**src/rtl/comp_seq_ctrl.sv**
```systemverilog
// Sequential magnitude comparator: walks two unsigned operands two bits per cycle,
// MSB slice first, stopping at the first differing slice.
module comp_seq_ctrl #(
  parameter int WIDTH = 8
) (
  input  logic             clk,
  input  logic             rst,
  input  logic             start,
  input  logic [WIDTH-1:0] A,
  input  logic [WIDTH-1:0] B,
  output logic             busy,
  output logic             done,
  output logic             eq,
  output logic             gt,
  output logic             lt
);

  localparam int NS    = WIDTH / 2;
  localparam int IDX_W = (NS > 1) ? $clog2(NS) : 1;

  typedef enum logic [1:0] {
    S_IDLE = 2'd0,
    S_RUN  = 2'd1,
    S_DONE = 2'd2
  } state_t;

  state_t             state_q, state_d;
  logic [WIDTH-1:0]   ra_q, ra_d;
  logic [WIDTH-1:0]   rb_q, rb_d;
  logic [IDX_W-1:0]   idx_q, idx_d;
  logic               eq_q, eq_d;
  logic               gt_q, gt_d;
  logic               lt_q, lt_d;
  logic [1:0]         sa, sb;

  // Mux-based slice select keeps the index arithmetic width-clean.
  function automatic logic [1:0] slice_of(input logic [WIDTH-1:0] v,
                                          input logic [IDX_W-1:0] k);
    logic [1:0] s;
    s = 2'b00;
    for (int i = 0; i < NS; i++) begin
      if (k == IDX_W'(i)) s = v[2*i +: 2];
    end
    return s;
  endfunction

  always_ff @(posedge clk) begin
    if (rst) begin
      state_q <= S_IDLE;
      ra_q    <= '0;
      rb_q    <= '0;
      idx_q   <= '0;
      eq_q    <= 1'b0;
      gt_q    <= 1'b0;
      lt_q    <= 1'b0;
    end else begin
      state_q <= state_d;
      ra_q    <= ra_d;
      rb_q    <= rb_d;
      idx_q   <= idx_d;
      eq_q    <= eq_d;
      gt_q    <= gt_d;
      lt_q    <= lt_d;
    end
  end

  always_comb begin
    state_d = state_q;
    ra_d    = ra_q;
    rb_d    = rb_q;
    idx_d   = idx_q;
    eq_d    = eq_q;
    gt_d    = gt_q;
    lt_d    = lt_q;
    sa      = slice_of(ra_q, idx_q);
    sb      = slice_of(rb_q, idx_q);
    unique case (state_q)
      S_IDLE: begin
        if (start) begin
          ra_d    = A;
          rb_d    = B;
          idx_d   = IDX_W'(NS - 1);
          eq_d    = 1'b0;
          gt_d    = 1'b0;
          lt_d    = 1'b0;
          state_d = S_RUN;
        end
      end
      S_RUN: begin
        if (sa != sb) begin
          gt_d    = (sa > sb);
          lt_d    = !(sa > sb);
          state_d = S_DONE;
        end else if (idx_q == '0) begin
          eq_d    = 1'b1;
          state_d = S_DONE;
        end else begin
          idx_d   = idx_q - 1'b1;
        end
      end
      S_DONE: state_d = S_IDLE;
      default: state_d = S_IDLE;
    endcase
  end

  // Outputs come straight from registers so no input reaches them combinationally.
  always_comb begin
    busy = (state_q == S_RUN);
    done = (state_q == S_DONE);
    eq   = eq_q;
    gt   = gt_q;
    lt   = lt_q;
  end

endmodule

```
**config.mk**
```make
export PLATFORM = asap7
export DESIGN_NAME = comp_seq_ctrl
export DESIGN_NICKNAME = d
export VERILOG_FILES = /design/src/rtl/comp_seq_ctrl.sv
export SDC_FILE = /design/constraint.sdc
export NUM_CORES = 1
export LEC_CHECK = 0
export ABC_AREA = 1
export ABC_CLOCK_PERIOD_IN_PS = 490
export BUFFER_PORTS_ARGS = -buffer_cell BUFx2_ASAP7_75t_R
export CAP_MARGIN = 20
export CORE_AREA = 0.8 0.8 8.8 9
export CORNER = WC
export DETAILED_ROUTE_END_ITERATION = 10
export DIE_AREA = 0 0 9.6 9.8
export GPL_TIMING_DRIVEN = 0
export PLACE_DENSITY = 0.57
export SYNTH_ARGS = -nofsm -noshare
export SYNTH_HDL_FRONTEND = slang
export SYNTH_SLANG_ARGS = --single-unit
```
**constraint.sdc**
```tcl
# times in ps, capacitances in fF
create_clock -name clk -period 490 [get_ports clk]
set_input_delay 24.5 -clock clk [delete_from_list [all_inputs] [get_ports clk]]
set_output_delay 24.5 -clock clk [all_outputs]
set_load 2 [all_outputs]
```
==> impl_metrics.json, run 1 <==
{
  "outcome": "complete, no violations",
  "worstSetupEndpoint": "state_q[1]",
  "m4_length_um": 13,
  "detailed_place_hpwl_um": 255.6,
  "grt_overflow": 0,
  "timing_worst_setup_path_type": "reg2reg",
  "synth_area_leaders": "DFFHQNx1, NAND2x1, NOR3x1, OA211x2, BUFx2",
  "fp-row-count": 30,
  "synth-xor-area-share_pct": 3.146,
  "postPlaceCellArea_sq_um": 24.67,
  "drv_cap": 0,
  "wl_m3_um": 155,
  "die_width_um": 9.600,
  "yosys_warnings": 1,
  "synth_top_area_share_pct": 31.46,
  "cpLargestDelayFamily": "simple AND/OR/NAND/NOR gates",
  "initial_core_util_pct": 33.15,
  "path_buf_inv": 2,
  "max_slew.worst_pin.slew_ps": 95.64,
  "hold_viol_final": 0,
  "cts_root_buf": "BUFx2",
  "die_h_um": 9.800,
  "core-area_sq_um": 64.30,
  "crit_path_end_kind": "flip-flop",
  "io_pins": 24,
  "grt_usage_pct": 4.652,
  "fin_area_sq_um": 25.24,
  "r2r-end": "state_q[1]",
  "finalPower_w": 0.0001575,
  "wirelength_um": 329,
  "hp-class": "in2reg",
  "viasPerCell": 5.377,
  "synth-simple-area-share_pct": 36.80,
  "post_drt_wl_per_cell_um": 1.348,
  "antenna_cells": 0,
  "cp-start-kind": "flip-flop",
  "wl_m2_um": 151,
  "htreeDepth": 1,
  "tns_ps": 0,
  "synth_area_sq_um": 21.32,
  "maxSlewViolCount": 0,
  "synthCells": 156,
  "rrSetupSlack_ps": 61,
  "place_inst": 238,
  "gp_congestion": 0.5101,
  "ys_seq_elements": 23,
  "cts_made_buffers": 3,
  "startpoint": "idx_q[1]",
  "arrival_ps": 483,
  "rr_worst_depth": 9,
  "first_global_vias": 1316,
  "finalClockSkew_ps": 6.852,
  "crit_path_top_delay_cell": "DFFHQNx1",
  "finalNonFillerCells": 244,
  "synthAdderAreaFrac_pct": 0,
  "cp.depth": 9,
  "port_buffers": 22,
  "clkLatencyLatePin_ps": 73,
  "cts.clk_slew.worst_paths_ps": 63,
  "regArea_sq_um": 6.707,
  "critical_path_required_ps": 544,
  "first_pass_iters": 2,
  "powerDensity_nw_per_um2": 6239,
  "synth-seq-area-share_pct": 31.46,
  "ctsResizeCount": 0,
  "syn_to_final_growth_pct": 18.40,
  "r2r-start": "idx_q[1]",
  "crit_chain": "BUFx12f -> INVx11 -> NOR3x1 -> NOR2x2 -> NAND2x2 -> XOR2x1 -> NOR2x1 -> NAND2x1 -> AND3x2",
  "grt_pass1_wl_um": 554,
  "grt_max_degree": 14,
  "dieArea_sq_um": 94.08,
  "ir_worst_vdd_mv": 1.460,
  "avgSynthCellArea_sq_um": 0.1366,
  "synth-compound-area-share_pct": 15.46,
  "multi_input_area_sq_um": 11.81,
  "postCtsSetupBuffers": 0,
  "drt-initial-drc-count": 15,
  "via_count": 1312,
  "drcViolationCount": 0,
  "yosysTopAreaCell": "DFFHQNx1",
  "syn-num-nets": 175,
  "rsz0062_at_grt": "false",
  "fillers": 331,
  "ys_types": 22,
  "numClockSinks": 23,
  "cp_max_fo": 10,
  "fmax_ghz": 2.330,
  "period_share_pct": 87.59,
  "clockBufferDepth": 2,
  "final_nets": 204,
  "slowest_delay_ps": 117,
  "setup_viol": 0,
  "period_needed_ps": 429.2,
  "p_leak_nw": 283.8,
  "cts_tree": "built",
  "synth_comb_area_leader": "simple AND/OR/NAND/NOR gates",
  "max_slew_margin_pct": 70.11,
  "drive_gt1_share_pct": 48.91,
  "ant_nets": 0
}
[synth_stat cells]
library cell and instances:
AND3x2 2, BUFx12f 2, XNOR2x2 2, INVx11 2
OAI21x1 4, XOR2x1 2, AND2x2 4, NOR2x2 7
AND3x1 1, AOI21x1 6, INVx1 7, INVx2 1
DFFHQNx1 23, NAND2x2 5, BUFx2 21, NAND3x1 4
OA211x2 16, NAND2x1 22, NOR3x1 12, AO21x1 1
NOR2x1 11, AOI211x1 1
[cells by family (layout without fill, tap and decap cells)]
family | count (synthesis) | in the layout
and+or+nand+nor | 68 | 68
buffers and inverters | 33 | 61
DFF | 23 | 23
xor gates and xnor gates | 4 | 4
AOI/OAI and AO/OA | 28 | 28
[final cells by class]
cell class | instances | share of cell area [%]
repair buffers | 24 | 6.932
well taps | 60 | 6.932
inverters | 10 | 2.946
multi-input cells | 100 | 46.79
flip-flops and latches | 23 | 26.57
clock buffers | 4 | 1.675
plain buffers | 23 | 8.146
[worst min-delay path, stage by stage]
cell and delay (ps):
BUFx2 23, OA211x2 45, BUFx2 29
[power breakdown]
group / leakage, nW / switching (W) / internal, W
clock network: 7.07 / 0.0000136 / 0.0000117
registers: 63.9 / 0.00000578 / 0.0000531
logic: 213 / 0.0000401 / 0.0000329
[sequential cells by signal, summed over array words and instances (netlist names)]
| name | count |
|---|---|
| state_q | 2 |
| eq | 1 |
| idx_q | 2 |
| rb_q | 8 |
| gt | 1 |
| ra_q | 8 |
| lt | 1 |
[how the worst min path moves through the flow]
| stage | to | startpoint | cells past startpoint |
|---|---|---|---|
| 6_report | ra_q[1] | A[1] | 3 |
| 5_1_grt | ra_q[0] | A[0] | 3 |
| 4_1_cts | ra_q[0] | A[0] | 3 |
| 3_5_place_dp | lt | rst | 2 |
| 3_3_place_gp | lt | rst | 2 |
| 2_1_floorplan | gt | rst | 2 |
[per-layer routing]
layer	vias to the layer above	GRT usage [%]	part of all wire, %
M1	552	-	-
M2	711	11.12	46
M3	35	9.031	47
M4	14	1.209	4.0
M5	0	1.245	2.4
M6	0	0	0
M7	-	0	0
[cells in the final DEF, fill, tap and decap left out, types with 4 or more instances in the layout]
cell / instances
BUFx2: 48
NAND2x2: 5
AND2x2: 4
AOI21x1: 6
NAND2x1: 22
NOR2x1: 11
OA211x2: 16
INVx1: 7
DFFHQNx1: 23
NAND3x1: 4
NOR2x2: 7
OAI21x1: 4
NOR3x1: 12
[timing repair]
item                                   CTS  global route
hold buffers                             2             0
setup endpoints to repair                0             0
endpoints found under the hold margin    4             0
[stage by stage]
step / utilization, % / setup WS (ps) / hold slack [ps]
2_1_floorplan: - / 84.10 / 53.31
3_3_place_gp: 38.37 / 63.43 / 59.97
3_5_place_dp: 38.37 / 63.25 / 59.15
4_1_cts: 39.25 / 56.82 / 13.75
5_1_grt: 39.25 / 38.65 / 11.02
6_report: 39.25 / 60.79 / 16.07
Note: power is estimated with default switching activity, not from simulation.
==> run 2: changes to the inputs <==
Settings changed: CORE_AREA 0.8 0.8 8.8 9 to 0.8 0.8 7.5 7.7, DIE_AREA 0 0 9.6 9.8 to 0 0 8.3 8.5, PLACE_DENSITY 0.57 to 0.74.
==> run 2 against run 1 <==
Clock power fell by 23%. Cell count fell by 4.1%. Global-route usage rose by 2.1 points. Highest routed layer unchanged. Register-to-register slack got worse by 11 ps. Hold slack improved by 1.0 ps.
==> impl_metrics.json, run 2 (synthesis results as in run 1) <==
{
  "timing_worst_setup_path_type": "reg2reg",
  "max_slew.worst_pin.slew_ps": 97.10,
  "ant_nets": 0,
  "die_h_um": 8.500,
  "first_global_vias": 1414,
  "rr_worst_depth": 8,
  "finalClockSkew_ps": 6.439,
  "htreeDepth": 1,
  "grt_pass1_wl_um": 587,
  "first_pass_iters": 2,
  "fp-row-count": 25,
  "slowest_delay_ps": 117,
  "maxSlewViolCount": 0,
  "tns_ps": 0,
  "drv_cap": 0,
  "via_count": 1335,
  "core-area_sq_um": 44.83,
  "clkLatencyLatePin_ps": 72,
  "postPlaceCellArea_sq_um": 24.38,
  "critical_path_required_ps": 542,
  "wirelength_um": 343,
  "grt_max_degree": 13,
  "min_to": "idx_q[0]",
  "detailed_place_hpwl_um": 273.1,
  "crit_chain": "BUFx12f -> INVx11 -> NOR3x1 -> NOR2x2 -> NAND2x2 -> XOR2x1 -> OAI21x1 -> AND3x2",
  "numClockSinks": 23,
  "crit_path_end_kind": "flip-flop",
  "cts_root_buf": "BUFx2",
  "most-common-layout-cells": "BUFx2, DFFHQNx1, NAND2x1",
  "cts_made_buffers": 3,
  "drive_gt1_share_pct": 48.91,
  "gp_congestion": 0.4834,
  "initial_core_util_pct": 47.54,
  "layout_commonest_cell": "BUFx2",
  "drcViolationCount": 0,
  "dieArea_sq_um": 70.55,
  "clockBufferDepth": 2,
  "cts_tree": "built",
  "period_share_pct": 89.80,
  "fmax_ghz": 2.273,
  "syn_to_final_growth_pct": 16.42,
  "rrSetupSlack_ps": 50,
  "r2r-start": "idx_q[1]",
  "period_needed_ps": 440.0,
  "final_nets": 204,
  "hold_viol_final": 0,
  "setup_viol": 0,
  "rsz0062_at_grt": "false",
  "cp_max_fo": 10,
  "p_leak_nw": 280.5,
  "fin_area_sq_um": 24.82,
  "arrival_ps": 492,
  "outcome": "complete, no violations",
  "ir_worst_vdd_mv": 1.131,
  "holdPathStages": 4,
  "post_drt_wl_per_cell_um": 1.466,
  "cp-start-kind": "flip-flop",
  "powerDensity_nw_per_um2": 6138,
  "antenna_cells": 0,
  "grt_overflow": 0,
  "viasPerCell": 5.705,
  "biggestRegsByFlops": "ra_q: 8 flops, rb_q: 8 flops",
  "port_buffers": 22,
  "hp-start": "rst",
  "hp-class": "in2reg",
  "grt_usage_pct": 6.748,
  "cts.clk_slew.worst_paths_ps": 59,
  "die_width_um": 8.300,
  "r2r-end": "state_q[0]",
  "io_pins": 24,
  "drt-initial-drc-count": 12,
  "crit_path_top_delay_cell": "DFFHQNx1",
  "max_slew_margin_pct": 69.66
}
-- run 2: changes by cell type in the layout (fill, tap and decap cells not counted) --
cell / before / now
BUFx10: 1 / 0
BUFx2: 48 / 49
-- run 2: through the flow --
step           power (W)  hold slack [ps]  utilization [%]  cells  setup WS, ps
6_report       0.0001523            17.11            55.35    234         50.00
3_3_place_gp   0.0001337            58.28            54.37    228         66.79
3_5_place_dp   0.0001350            57.91            54.37    228         59.98
2_1_floorplan  0.0001259            53.31                -    156         84.10
5_1_grt        0.0001582            13.92            55.35    234         33.72
4_1_cts        0.0001532            16.71            55.35    234         50.63
-- run 2: timing repair --
item,in CTS,in global routing
setup buffers,0,0
gates resized for setup,0,0
endpoints found under the hold margin,4,0
hold buffers,2,0
-- run 2: how the worst max path moves through the flow --
stage | cells past startpoint | slack, ps | startpoint | end
5_1_grt | 8 | 34 | idx_q[1] | state_q[0]
3_5_place_dp | 7 | 60 | idx_q[0] | state_q[0]
2_1_floorplan | 8 | 84 | idx_q[1] | state_q[0]
6_report | 8 | 50 | idx_q[1] | state_q[0]
4_1_cts | 8 | 51 | idx_q[1] | state_q[0]
3_3_place_gp | 8 | 67 | idx_q[1] | state_q[0]
-- run 2: layout make-up --
type | instances | area, sq um
clock buffer | 4 | 0.2916
fill | 246 | 20.02
multi-input combinational | 100 | 11.81
timing repair buffer | 24 | 1.750
tap | 50 | 1.458
buffer | 23 | 2.056
inverter | 10 | 0.7436
sequential | 23 | 6.707
-- run 2: worst max-delay path, delay by kind of cell, from the launching register on --
family / cells / cell delay (ps)
AOI/OAI and AO/OA: 1 / 55
DFF: 1 / 117
xor gates and xnor gates: 1 / 44
and+or+nand+nor: 4 / 134
buffers and inverters: 2 / 65
-- run 2: power by group --
part	switching [W]	total [W]	leakage, nW	internal, W
combinational	0.0000408	0.0000739	213	0.0000329
sequential	0.00000588	0.0000590	63.9	0.0000531
clock	0.0000129	0.0000194	3.77	0.00000649
total	0.0000596	0.000152	280	0.0000925
-- run 2: per-layer routing --
metal | up-vias | routed length, um | global-route usage (%)
M1 | 552 | - | -
M7 | - | 0 | 0
M6 | 0 | 0 | 0
M5 | 0 | 17 | 3.123
M4 | 21 | 19 | 1.611
M2 | 708 | 122 | 12.68
M3 | 54 | 185 | 15.17
==> run 3: changes to the inputs <==
Settings changed: ABC_AREA 1 to not set, CORE_AREA 0.8 0.8 7.5 7.7 to 1 1 7.3 7.5, SLEW_MARGIN set to 20.
==> run 3 against run 2 <==
Fmax shrank 6.7%. Register-to-register slack got worse by 32 ps. Clock power about the same. Via count fell by 0.82%. Area after synthesis decreased by 12%. Largest power group unchanged.
==> impl_metrics.json, run 3 <==
{
  "powerDensity_nw_per_um2": 6353,
  "yosysMostFrequentCell": "OA211x2",
  "cp_max_fo": 7,
  "maxSlewViolCount": 0,
  "die_width_um": 8.300,
  "final_nets": 198,
  "die_h_um": 8.500,
  "io_pins": 24,
  "period_share_pct": 96.29,
  "viasPerCell": 5.911,
  "first_global_vias": 1340,
  "cts_tree": "built",
  "layout_commonest_cell": "BUFx2",
  "outcome": "complete, no violations",
  "synth_top_area_share_pct": 35.83,
  "timing_worst_setup_path_type": "reg2reg",
  "synth-seq-area-share_pct": 35.83,
  "syn-num-nets": 161,
  "fin_area_sq_um": 22.79,
  "clkLatencyLatePin_ps": 72,
  "p_leak_nw": 264.1,
  "ir_worst_vdd_mv": 2.004,
  "hp-start": "rst",
  "finalNonFillerCells": 224,
  "yosys_warnings": 1,
  "cts_made_buffers": 3,
  "max_slew_margin_pct": 71.68,
  "place_inst": 211,
  "arrival_ps": 525,
  "avgSynthCellArea_sq_um": 0.1318,
  "htreeDepth": 1,
  "drive_gt1_share_pct": 62.92,
  "critical_path_required_ps": 544,
  "synth_area_leaders": "DFFHQNx1, OA211x2, BUFx2, NAND2x1, AOI211x1",
  "synth_ff_type": "DFFHQNx1",
  "postPlaceCellArea_sq_um": 21.75,
  "drv_cap": 0,
  "pre_cts_ws_ps": -36.91,
  "fmax_ghz": 2.120,
  "cp-start-kind": "flip-flop",
  "async_reset_ff_share_pct": 0,
  "ys_top_cells_by_count": "OA211x2, BUFx2, DFFHQNx1, NAND2x1, INVx1",
  "ant_nets": 0,
  "clockBufferDepth": 2,
  "yosysTopAreaCell": "DFFHQNx1",
  "rrSetupSlack_ps": 18,
  "dieArea_sq_um": 70.55,
  "tns_ps": 0,
  "biggestRegsByFlops": "ra_q: 8 flops, rb_q: 8 flops",
  "grt_max_degree": 13,
  "synth_area_sq_um": 18.72,
  "setup_viol": 0,
  "initial_core_util_pct": 48.13,
  "crit_path_end_kind": "flip-flop",
  "core-area_sq_um": 38.90,
  "via_count": 1324,
  "worst_slack_ps": 18.20,
  "fillers": 216,
  "min_to": "eq",
  "holdPathStages": 4,
  "synthCells": 142,
  "fp-row-count": 23,
  "first_pass_iters": 2,
  "r2r-start": "idx_q[1]",
  "port_buffers": 23,
  "ys_types": 23,
  "rr_worst_depth": 9,
  "post_drt_wl_per_cell_um": 1.460,
  "ys_seq_elements": 23,
  "cts_root_buf": "BUFx2",
  "wirelength_um": 327,
  "grt_usage_pct": 6.363,
  "drt-initial-drc-count": 13,
  "postLayoutCoreUtil_pct": 58.58,
  "gp_congestion": 0.4628,
  "numClockSinks": 23,
  "r2r-end": "gt",
  "grt_pass1_wl_um": 559,
  "hold_viol_final": 0,
  "detailed_place_hpwl_um": 243.2,
  "period_needed_ps": 471.8,
  "hp-class": "in2reg",
  "cts.clk_slew.worst_paths_ps": 58,
  "finalClockSkew_ps": 7.113,
  "syn_to_final_growth_pct": 21.73,
  "rsz0062_at_grt": "false",
  "antenna_cells": 0,
  "grt_overflow": 0,
  "most-common-layout-cells": "BUFx2, OA211x2, DFFHQNx1",
  "max_slew.worst_pin.slew_ps": 90.61,
  "drcViolationCount": 0
}
==> run 3: cell types whose count changed after synthesis, sizes merged, moves of 4 or more <==
cell,delta
NOR2,-18
NOR3,-12
NAND2,-9
OA211,+8
AOI21,-6
AOI211,+5
OR2,+5
AO211,+4
BUF,+4
INV,+4
NAND3,-4
==> run 3: per-stage QoR <==
stage,hold slack [ps],total power (W)
after CTS,11.55,0.0001458
after global routing,13.73,0.0001499
final,14.40,0.0001448
after detailed placement,54.48,0.0001220
after floorplan,17.50,0.0001137
after global placement,53.36,0.0001208
==> run 3: how the worst max path moves through the flow <==
stage,start,to,slack [ps]
CTS,idx_q[1],eq,-0.2
global route,idx_q[1],gt,7
finish,idx_q[1],gt,18
global placement,idx_q[1],idx_q[1],-34
floorplan,idx_q[1],idx_q[1],-21
detailed placement,idx_q[1],idx_q[1],-37
==> run 3: routing by layer <==
| metal | GRT usage [%] | vias to the layer above | wire length, um |
|---|---|---|---|
| M4 | 2.085 | 17 | 24 |
| M5 | 3.139 | 0 | 21 |
| M2 | 12.07 | 708 | 115 |
| M7 | 0 | - | 0 |
| M3 | 13.73 | 56 | 165 |
| M6 | 0 | 0 | 0 |
| M1 | - | 543 | - |
==> run 3: timing repair <==
item,in CTS,in global routing
resized for setup,4,0
setup buffers,6,4
setup endpoints to repair,2,6
pin swaps,4,6
endpoints found under the hold margin,3,0
hold buffers,2,0
==> run 3: layout make-up <==
type / count / area, sq um / share of cell area, %
clock buffer: 4 / 0.2916 / 1.280
sequential: 23 / 6.707 / 29.43
buffer: 25 / 2.056 / 9.021
inverter: 14 / 0.6561 / 2.879
timing repair buffer: 34 / 2.712 / 11.90
tap: 46 / 1.341 / 5.886
multi-input combinational: 78 / 9.025 / 39.60
==> run 3: worst max-delay path, cell delays in order, from the launching register on <==
cell and delay, ps:
DFFHQNx1 92, BUFx6f 36, BUFx6f 28, AND2x2 29
AO211x2 38, OA211x2 56, OR4x1 75, BUFx6f 39
AOI211x1 23, OA21x2 37
==> run 3: where the power goes <==
part	internal (W)	switching [W]	leakage, nW
registers	0.0000532	0.00000365	64.0
clock network	0.00000649	0.0000129	3.77
logic	0.0000383	0.0000301	196
==> run 3: cells by family after synthesis <==
| family | count (synthesis) | synth area share (%) |
|---|---|---|
| buffers and inverters | 41 | 15.97 |
| AO/OA/AOI/OAI | 39 | 28.89 |
| XOR/XNOR | 1 | 0.8567 |
| adder cells (fa/ha/maj) | 1 | 0.7009 |
| flip-flops | 23 | 35.83 |
| AND/OR/NAND/NOR | 37 | 17.76 |
